`config.mk`:
```
export PLATFORM = ihp-sg13g2
export DESIGN_NAME = time_field_setter
export DESIGN_NICKNAME = d
export VERILOG_FILES = /design/src/rtl/time_field_setter.sv
export SDC_FILE = /design/constraint.sdc
export NUM_CORES = 1
export LEC_CHECK = 0
export ABC_AREA = 0
export ABC_CLOCK_PERIOD_IN_PS = 1540
export BUFFER_PORTS_ARGS = -buffer_cell sg13g2_buf_2
export CORE_ASPECT_RATIO = 0.5
export CORE_UTILIZATION = 45
export CTS_CLUSTER_SIZE = 8
export DETAILED_ROUTE_END_ITERATION = 10
export PLACE_DENSITY = 0.7
export SKIP_LAST_GASP = 1
export SYNTH_ARGS = -nofsm -noshare
export SYNTH_HDL_FRONTEND = slang
export SYNTH_SLANG_ARGS = --single-unit
```
`constraint.sdc`:
```
create_clock -name clock -period 1.54 [get_ports clock]
set_input_delay 0.154 -clock clock [delete_from_list [all_inputs] [get_ports clock]]
set_output_delay 0.154 -clock clock [all_outputs]
set_load 0.02 [all_outputs]
```
`src/rtl/time_field_setter.sv`:
```
// time_field_setter: keypad-driven multi-field setting FSM with per-field range check and atomic commit.
// Optional inactivity abort is built when SETTER_TIMEOUT_EN is defined.
module time_field_setter #(
  parameter int NUM_FIELDS = 3,
  parameter int DIGITS_PER_FIELD = 2,
  parameter logic [8*NUM_FIELDS-1:0] FIELD_MAX_VEC = {8'd59, 8'd59, 8'd23},
  parameter int TIMEOUT_CYCLES = 1000
) (
  input  logic clock,
  input  logic reset,
  input  logic en,
  input  logic sharp,
  input  logic star,
  input  logic digit_valid,
  input  logic [3:0] digit,
  output logic [NUM_FIELDS-1:0] field_en,
  output logic [7:0] cur_value,
  output logic [8*NUM_FIELDS-1:0] values_out,
  output logic completeSetting,
  output logic entry_err,
  output logic timeout
);
  localparam int IW = NUM_FIELDS > 1 ? $clog2(NUM_FIELDS) : 1;
  localparam logic [IW-1:0] LAST = IW'(NUM_FIELDS - 1);
  localparam logic [1:0] FULL = 2'(DIGITS_PER_FIELD);
  if (NUM_FIELDS < 1 || NUM_FIELDS > 8 || DIGITS_PER_FIELD < 1 || DIGITS_PER_FIELD > 3 ||
      TIMEOUT_CYCLES < 1 || TIMEOUT_CYCLES > 65535) begin : g_bad_param
    $error("time_field_setter: parameter out of range");
  end
  typedef enum logic [1:0] {IDLE, ENTRY, DONE} state_t;
  state_t state, state_n;
  logic [IW-1:0] idx, idx_n;
  logic [1:0] cnt, cnt_n;
  logic [7:0] cur_n, max_val;
  logic [8*NUM_FIELDS-1:0] shadow, shadow_n;
  logic armed, armed_n, err_n, digit_ok;
`ifdef SETTER_TIMEOUT_EN
  logic [15:0] tcnt, tcnt_n;
  logic tmo_n, key;
`endif
  always_comb begin
    max_val = FIELD_MAX_VEC[8*idx +: 8];
    digit_ok = digit <= 4'd9 && cnt < FULL;
    state_n = state;
    idx_n = idx;
    cnt_n = cnt;
    cur_n = cur_value;
    shadow_n = shadow;
    err_n = 1'b0;
    // armed: a new session may only start after en has been seen low since the last commit
    armed_n = !en ? 1'b1 : state == DONE ? 1'b0 : armed;
`ifdef SETTER_TIMEOUT_EN
    tmo_n = 1'b0;
    key = digit_valid | sharp | star;
`endif
    case (state)
      IDLE: begin
        idx_n = '0;
        cnt_n = '0;
        cur_n = '0;
        shadow_n = '0;
        if (en && armed) state_n = ENTRY;
      end
      ENTRY: begin
        if (!en) begin
          state_n = IDLE;
          cnt_n = '0;
          cur_n = '0;
        end else if (sharp) begin
          if (cnt == '0) err_n = 1'b1;
          else begin
            cnt_n = '0;
            cur_n = '0;
            if (cur_value > max_val) err_n = 1'b1;
            else begin
              shadow_n[8*idx +: 8] = cur_value;
              if (idx == LAST) state_n = DONE;
              else idx_n = idx + 1'b1;
            end
          end
        end else if (star) begin
          // stepping back loads the committed value as a full field; a rejected sharp clears it
          if (idx != '0) begin
            idx_n = idx - 1'b1;
            cur_n = shadow[8*idx_n +: 8];
            cnt_n = FULL;
          end
        end else if (digit_valid) begin
          if (digit_ok) begin
            cur_n = cur_value * 8'd10 + {4'd0, digit};
            cnt_n = cnt + 2'd1;
          end else err_n = 1'b1;
        end
`ifdef SETTER_TIMEOUT_EN
        else if (tcnt == 16'(TIMEOUT_CYCLES - 1)) begin
          state_n = IDLE;
          tmo_n = 1'b1;
          armed_n = 1'b0;
          cnt_n = '0;
          cur_n = '0;
        end
`endif
      end
      DONE: state_n = IDLE;
      default: state_n = IDLE;
    endcase
`ifdef SETTER_TIMEOUT_EN
    tcnt_n = (state == ENTRY && state_n == ENTRY && !key) ? tcnt + 16'd1 : '0;
`endif
  end
  always_ff @(posedge clock) begin
    if (reset) begin
      state <= IDLE;
      idx <= '0;
      cnt <= '0;
      cur_value <= '0;
      shadow <= '0;
      values_out <= '0;
      field_en <= '0;
      completeSetting <= 1'b0;
      entry_err <= 1'b0;
      armed <= 1'b1;
    end else begin
      state <= state_n;
      idx <= idx_n;
      cnt <= cnt_n;
      cur_value <= cur_n;
      shadow <= shadow_n;
      armed <= armed_n;
      field_en <= state_n == ENTRY ? NUM_FIELDS'(1) << idx_n : '0;
      completeSetting <= state == DONE;
      if (state == DONE) values_out <= shadow;
      entry_err <= err_n;
    end
  end
`ifdef SETTER_TIMEOUT_EN
  always_ff @(posedge clock) begin
    if (reset) begin
      tcnt <= '0;
      timeout <= 1'b0;
    end else begin
      tcnt <= tcnt_n;
      timeout <= tmo_n;
    end
  end
`else
  assign timeout = 1'b0;
`endif
endmodule
```
==> impl_metrics.csv, run 1 <==
group,metric,value,unit
yosys,synth_area,0.00702,mm^2
clock_tree,max-clock-path-buffers,2,
power_and_ir_drop,powerDensity,543,mW/mm^2
timing,finalHoldViolCount,0,
clock_tree,numCtsBuffers,17,
floorplanning,die_x,212,um
yosys,synthTopCellsByCount,"nand2_1, dfrbpq_1, a21oi_1, o21ai_1",
detailed_routing,wirelength,14700,um
worst_setup_path,critical_path_arrival,1.62,ns
detailed_routing,vias_per_cell,5.54,
timing,slew_headroom,0.862,
final_layout,syn_to_final_growth,25.1,%
place,dp_hpwl,11400,um
yosys,ys.flop_type,"dfrbpq_1",
floorplanning,die-area,0.0261,mm^2
yosys,synth_warnings,1,
clock_tree,cts_tree,"done",
floorplanning,die_y,123,um
floorplanning,coreArea,0.0146,mm^2
run,cap_violations,0,
yosys,ys_seq_elements,68,
worst_hold_path,hp-start,"reset",
place,port_buffers,46,
clock_tree,cts_num_sinks,68,
global_routing,track_usage,0.0777,
yosys,ys_seq_area_frac,0.475,
status,status,"finished, violations left",
worst_hold_path,hold_path_class,"primary input to flip-flop",
floorplanning,num_io_pins,48,
timing,grt_setup_unrepaired,"yes",
global_routing,antenna_found_initial,0,
global_routing,grt_max_degree,17,
worst_setup_path,critPathKind,"flip-flop to flip-flop",
global_routing,grt_pass1_wl,23300,um
final_layout,fin_cells,638,
timing,worstMarginPinSlew,0.346,ns
timing,fin_crit_sh,0.939,
final_layout,fin_nets,638,
detailed_routing,avgRoutedWirePerCell,23.0,um
timing,setup_viol,0,
place,placedCellCount,606,
yosys,synth_top_area_cell,"dfrbpq_1",
yosys,synth.area.top_cells,"dfrbpq_1, nand2_1, a21oi_1, o21ai_1, buf_1",
detailed_routing,postRouteAntennaNets,0,
worst_setup_path,crit_path_start_kind,"flip-flop",
detailed_routing,drc,0,
timing,drv_slew,0,
detailed_routing,drtIter0Drc,157,
floorplanning,num_tap_cells,0,
clock_tree,clk_pin_slew,0.03,ns
global_routing,grt-ovfl-total,0,
final_layout,drive_gt1_frac,0.116,
power_and_ir_drop,p_total,4760,uW
worst_setup_path,end_kind,"flip-flop",
floorplanning,row_count,22,
timing,finalCriticalPeriod,1.45,ns
timing,drv_fanout,1,
detailed_routing,dr.pass1.iters,4,
worst_setup_path,reg2reg_from,"cur_value[0]$_SDFFE_PP0P_",
global_routing,grt_pass1_vias,3740,
power_and_ir_drop,vdd_drop_max,63.0,mV
clock_tree,cts_htree_levels,4,
yosys,synth_top_area_share,0.475,
status,violations,"fanout limit",
clock_tree,clockRootBuffer,"buf_8",
timing,finClkSkew,0.0116,ns
worst_setup_path,cp.required,1.71,ns
clock_tree,postCtsHoldBufs,0,
yosys,synth.distinct_cells,32,
final_layout,antennaDiodeCount,0,
clock_tree,clock_latency,0.30,ns
power_and_ir_drop,p_leak,0.411,uW
worst_setup_path,crit_path_max_fanout,7,
yosys,synthCells,482,
detailed_routing,via_count,3536,
floorplanning,start_util,0.479,
place,gp_congestion,0.474,
yosys,post_synth.cell_area_avg,14.6,um^2
yosys,synth_most_common_cell,"nand2_1",
timing,fmax,691,MHz
worst_setup_path,crit_start,"cur_value[0]$_SDFFE_PP0P_",
[registers in the layout (all words and copies together) (netlist names)]
| name | count |
|---|---|
| entry_err | 1 |
| idx | 2 |
| armed | 1 |
| cnt | 2 |
| state | 2 |
| field_en | 3 |
| values_out | 24 |
| shadow | 24 |
| cur_value | 8 |
| completeSetting | 1 |
[where the power goes]
| part | internal (uW) | switching [uW] |
|---|---|---|
| Sequential | 2390 | 1.02 |
| Combinational | 32.9 | 86.4 |
| Clock | 1580 | 677 |
[stage by stage]
step                setup slack, ns  area [um^2]   util  setup TNS (ns)  hold WS, ns
finish                       0.0937         8780  0.599               0       0.0417
global route                -0.0294         8780  0.599         -0.0425       0.0208
CTS                          0.0247         8740  0.597               0       0.0281
detailed placement           0.0717         7930  0.541               0        0.283
global placement             0.0597         7930  0.541               0        0.280
floorplan                     0.230         7500      -               0        0.260
[worst paths after layout]
check,endpoint,slack [ns],depth (start not counted)
setup / recovery,field_en[0]$_SDFF_PP0_,0.09,8
hold / removal,idx[0]$_SDFF_PP0_,0.04,2
setup reg to reg,field_en[0]$_SDFF_PP0_,0.09,8
hold reg to reg,shadow[23]$_SDFFE_PP0P_,0.29,2
[critical path: stages (launching register included)]
cell and delay, ns:
dfrbpq_1 0.24, nor2_1 0.14, nand4_1 0.18, o21ai_1 0.11, buf_1 0.14, nand3_1 0.10, a221oi_1 0.14, or3_1 0.16
nor2b_1 0.12
[area by class of cell]
class | instances | area [um^2]
multi-input cells | 337 | 3110
tie cells | 69 | 501
clock buffers | 17 | 749
repair buffers | 102 | 836
flip-flops and latches | 68 | 3330
inverters | 33 | 180
fillers | 802 | 5870
clock inverters | 12 | 65.3
[cell usage in the layout, fill, tap and decap left out, types with 2 or more instances in the layout]
master    instances
nand2_1          95
tiehi            68
dfrbpq_1         67
buf_1            52
a21oi_1          51
buf_2            49
o21ai_1          47
inv_1            45
nor2_1           33
buf_16           16
a221oi_1         13
a22oi_1          13
xnor2_1          12
nor2b_1          11
nand3_1          10
nand2b_1          9
and2_1            8
nor3_1            6
a21o_1            6
or2_1             4
and3_1            3
nor4_2            3
xor2_1            3
nand4_1           2
or3_1             2
[logic make-up (layout without fill, tap and decap cells)]
| logic type | Yosys count | count (layout) | synth area share |
|---|---|---|---|
| AND/OR/NAND/NOR | 189 | 189 | 0.221 |
| other | 2 | 69 | 0.00207 |
| flip-flops | 68 | 68 | 0.475 |
| AO/OA/AOI/OAI | 132 | 132 | 0.188 |
| XOR/XNOR | 15 | 15 | 0.0310 |
| buffers and inverters | 75 | 164 | 0.0799 |
| multiplexers | 1 | 1 | 0.00259 |
[routing by layer]
metal	vias up	GRT usage	routed length (um)
Metal1	1898	-	-
Metal2	1596	0.179	7400
Metal3	40	0.136	7180
Metal4	2	0	123
Metal5	-	0	1
[what timing repair did]
| action | 4_1_cts | 5_1_grt |
|---|---|---|
| setup buffers | 0 | 3 |
| hold endpoints to repair | 0 | 0 |
| endpoints found under the setup margin | 0 | 6 |
| gates resized for setup | 0 | 4 |
Note: power is estimated with default switching activity, not from simulation.
==> inputs of run 2 (changes only) <==
--- a/config.mk
+++ b/config.mk
@@ -9,10 +9,10 @@
 export ABC_CLOCK_PERIOD_IN_PS = 1540
 export BUFFER_PORTS_ARGS = -buffer_cell sg13g2_buf_2
 export CORE_ASPECT_RATIO = 0.5
-export CORE_UTILIZATION = 45
+export CORE_UTILIZATION = 36
 export CTS_CLUSTER_SIZE = 8
 export DETAILED_ROUTE_END_ITERATION = 10
-export PLACE_DENSITY = 0.7
+export REMOVE_ABC_BUFFERS = 1
 export SKIP_LAST_GASP = 1
 export SYNTH_ARGS = -nofsm -noshare
 export SYNTH_HDL_FRONTEND = slang
==> run 2 against run 1 <==
The run still ends with fanout limit unresolved. Sequential cell count unchanged. Register-to-register slack improved by 0.05 ns. First-iteration DRC count increased by 43%. Count of clock-buffer cells in the layout unchanged. Clock power about the same. Utilization decreased by 13 points. Routed wire length decreased by 5.5%. Final cell count increased by 0.16%. Die area increased by 19%. Via count decreased by 1.4%. Global-route usage decreased by 1.6 points. Non-clock buffer count increased by 1. Critical path type unchanged. Critical endpoint is now shadow[17]$_SDFFE_PP0P_. Largest power group unchanged. Highest routed layer is now Metal4.
==> impl_metrics.csv, run 2 (synthesis gave the netlist of run 1 again) <==
group,metric,value,unit
timing,setup_viol,0,
clock_tree,clock_latency,0.29,ns
timing,finalHoldViolCount,0,
detailed_routing,drc,0,
status,status,"finished, violations left",
clock_tree,postCtsHoldBufs,0,
timing,slew_headroom,0.877,
worst_setup_path,critical_path_arrival,1.56,ns
clock_tree,cts_num_sinks,68,
floorplanning,coreArea,0.0186,mm^2
power_and_ir_drop,powerDensity,537,mW/mm^2
global_routing,grt.busiest_layer,"Metal2",
timing,finalCriticalPeriod,1.40,ns
worst_setup_path,cp.required,1.70,ns
worst_setup_path,cpPeakStageDelay,0.24,ns
clock_tree,clk_pin_slew,0.03,ns
final_layout,reg_top3,"shadow x24, values_out x24, cur_value x8",
power_and_ir_drop,p_seq_frac,0.506,
worst_setup_path,path_cells,"nor2_1 > nor3_2 > and3_1 > nand2_2 > nor4_2 > buf_2 > nand2_1 > o21ai_1",
floorplanning,die_y,134,um
power_and_ir_drop,p_total,4730,uW
global_routing,groute.layer.metal2.usage,0.145,
worst_setup_path,crit_path_start_kind,"flip-flop",
clock_tree,cts_tree,"done",
detailed_routing,postRouteAntennaNets,0,
global_routing,antenna_found_initial,0,
final_layout,final_common_cell,"nand2_1",
detailed_routing,wl_metal2,7200,um
final_layout,fin_nets,639,
detailed_routing,wirelength,13900,um
timing,drv_slew,0,
global_routing,grt_pass1_vias,3603,
power_and_ir_drop,swShare,0.154,
timing,finalSetupTns,0,ns
global_routing,grtUsagemetal3,0.105,
power_and_ir_drop,clockPowerShare,0.469,
place,port_buffers,46,
final_layout,register_area,0.00333,mm^2
global_routing,grt_pass1_wl,22200,um
timing,grt_setup_unrepaired,"no",
floorplanning,num_tap_cells,0,
final_layout,drive_gt1_frac,0.131,
floorplanning,row_count,25,
detailed_routing,drtIter0Drc,224,
power_and_ir_drop,switching_power,730,uW
power_and_ir_drop,p_leak,0.649,uW
floorplanning,die_x,232,um
floorplanning,start_util,0.377,
global_routing,grt-ovfl-total,0,
detailed_routing,avgRoutedWirePerCell,21.8,um
timing,worstMarginPinSlew,0.308,ns
final_layout,syn_to_final_growth,25.5,%
clock_tree,max-clock-path-buffers,2,
worst_setup_path,end_kind,"flip-flop",
worst_setup_path,critPathKind,"flip-flop to flip-flop",
timing,fmax,716,MHz
floorplanning,die-area,0.0311,mm^2
run,cap_violations,0,
worst_setup_path,critPathSlowestCell,"nor4_2",
clock_tree,numCtsBuffers,17,
final_layout,n_fill_cell,1139,
global_routing,grt_max_degree,17,
detailed_routing,dr_wl_metal3,6450,um
status,violations,"fanout limit",
final_layout,multi_input_area,0.00313,mm^2
power_and_ir_drop,intPower,4000,uW
clock_tree,clockRootBuffer,"buf_8",
power_and_ir_drop,power_frac_comb,0.025,
detailed_routing,vias_per_cell,5.46,
place,gp_congestion,0.486,
global_routing,grtUsagemetal4,0.000580,
timing,finClkSkew,0.00728,ns
place,dp_hpwl,10800,um
final_layout,mostFrequentLayoutCells,"nand2_1, tiehi, dfrbpq_1",
detailed_routing,wl_metal4,247,um
global_routing,track_usage,0.0615,
floorplanning,num_io_pins,48,
detailed_routing,via_count,3486,
timing,drv_fanout,1,
power_and_ir_drop,vdd_drop_max,16.2,mV
detailed_routing,dr.pass1.iters,4,
final_layout,antennaDiodeCount,0,
worst_hold_path,hold_path_class,"primary input to flip-flop",
worst_setup_path,crit_path_max_fanout,6,
clock_tree,cts_htree_levels,4,
timing,fin_crit_sh,0.907,
run 2: changes by cell type in the layout (fill, tap and decap cells not counted), sizes merged:
cell	delta
buf	+1
run 2: critical path: cells and delay by family (launching register included):
kind	cells	cell delay (ns)
buffers and inverters	1	0.16
flip-flops	1	0.22
AO/OA/AOI/OAI	1	0.05
AND/OR/NAND/NOR	6	0.84
run 2: power by group through the flow:
stage	combinational, uW	sequential [uW]	clock [uW]
6_report	117	2390	2220
5_1_grt	131	2390	2330
4_1_cts	112	2390	2250
3_5_place_dp	112	2410	0
3_3_place_gp	112	2410	0
2_1_floorplan	55.0	2420	0
run 2: metal layers:
metal / share of wire / vias up
Metal5: 0 / -
Metal3: 0.46 / 47
Metal4: 0.018 / 0
Metal1: - / 1889
Metal2: 0.52 / 1550
run 2: final timing paths:
path                                 from                 endpoint  slack (ns)  depth (start not counted)
hold / removal                         en     entry_err$_SDFF_PP0_        0.11                          3
setup / recovery      cnt[1]$_SDFFE_PP0P_  shadow[17]$_SDFFE_PP0P_        0.14                          8
setup reg to reg      cnt[1]$_SDFFE_PP0P_  shadow[17]$_SDFFE_PP0P_        0.14                          8
hold reg to reg   shadow[23]$_SDFFE_PP0P_  shadow[23]$_SDFFE_PP0P_        0.28                          2
run 2: stage by stage:
step / std cells / cell area [um^2] / setup slack [ns] / util / hold slack (ns)
after CTS: 637 / 8760 / 0.0512 / 0.471 / 0.0961
after detailed placement: 608 / 7940 / 0.0642 / 0.427 / 0.279
final: 639 / 8810 / 0.143 / 0.473 / 0.108
after global routing: 639 / 8810 / 0.0109 / 0.473 / 0.122
after floorplan: 507 / 7120 / 0.0892 / - / 0.207
after global placement: 608 / 7940 / 0.114 / 0.427 / 0.278
run 2: cell type report:
class / instances / area share
tie: 69 / 0.0569
clock inverter: 12 / 0.00742
inverter: 33 / 0.0204
timing repair buffer: 103 / 0.0966
multi-input combinational: 337 / 0.355
sequential: 68 / 0.379
clock buffer: 17 / 0.0851
run 2: what timing repair did:
| action | in CTS | in global routing |
|---|---|---|
| hold endpoints to repair | 0 | 0 |
| setup endpoints to repair | 0 | 19 |
| setup buffers | 0 | 2 |
| resized for setup | 0 | 12 |
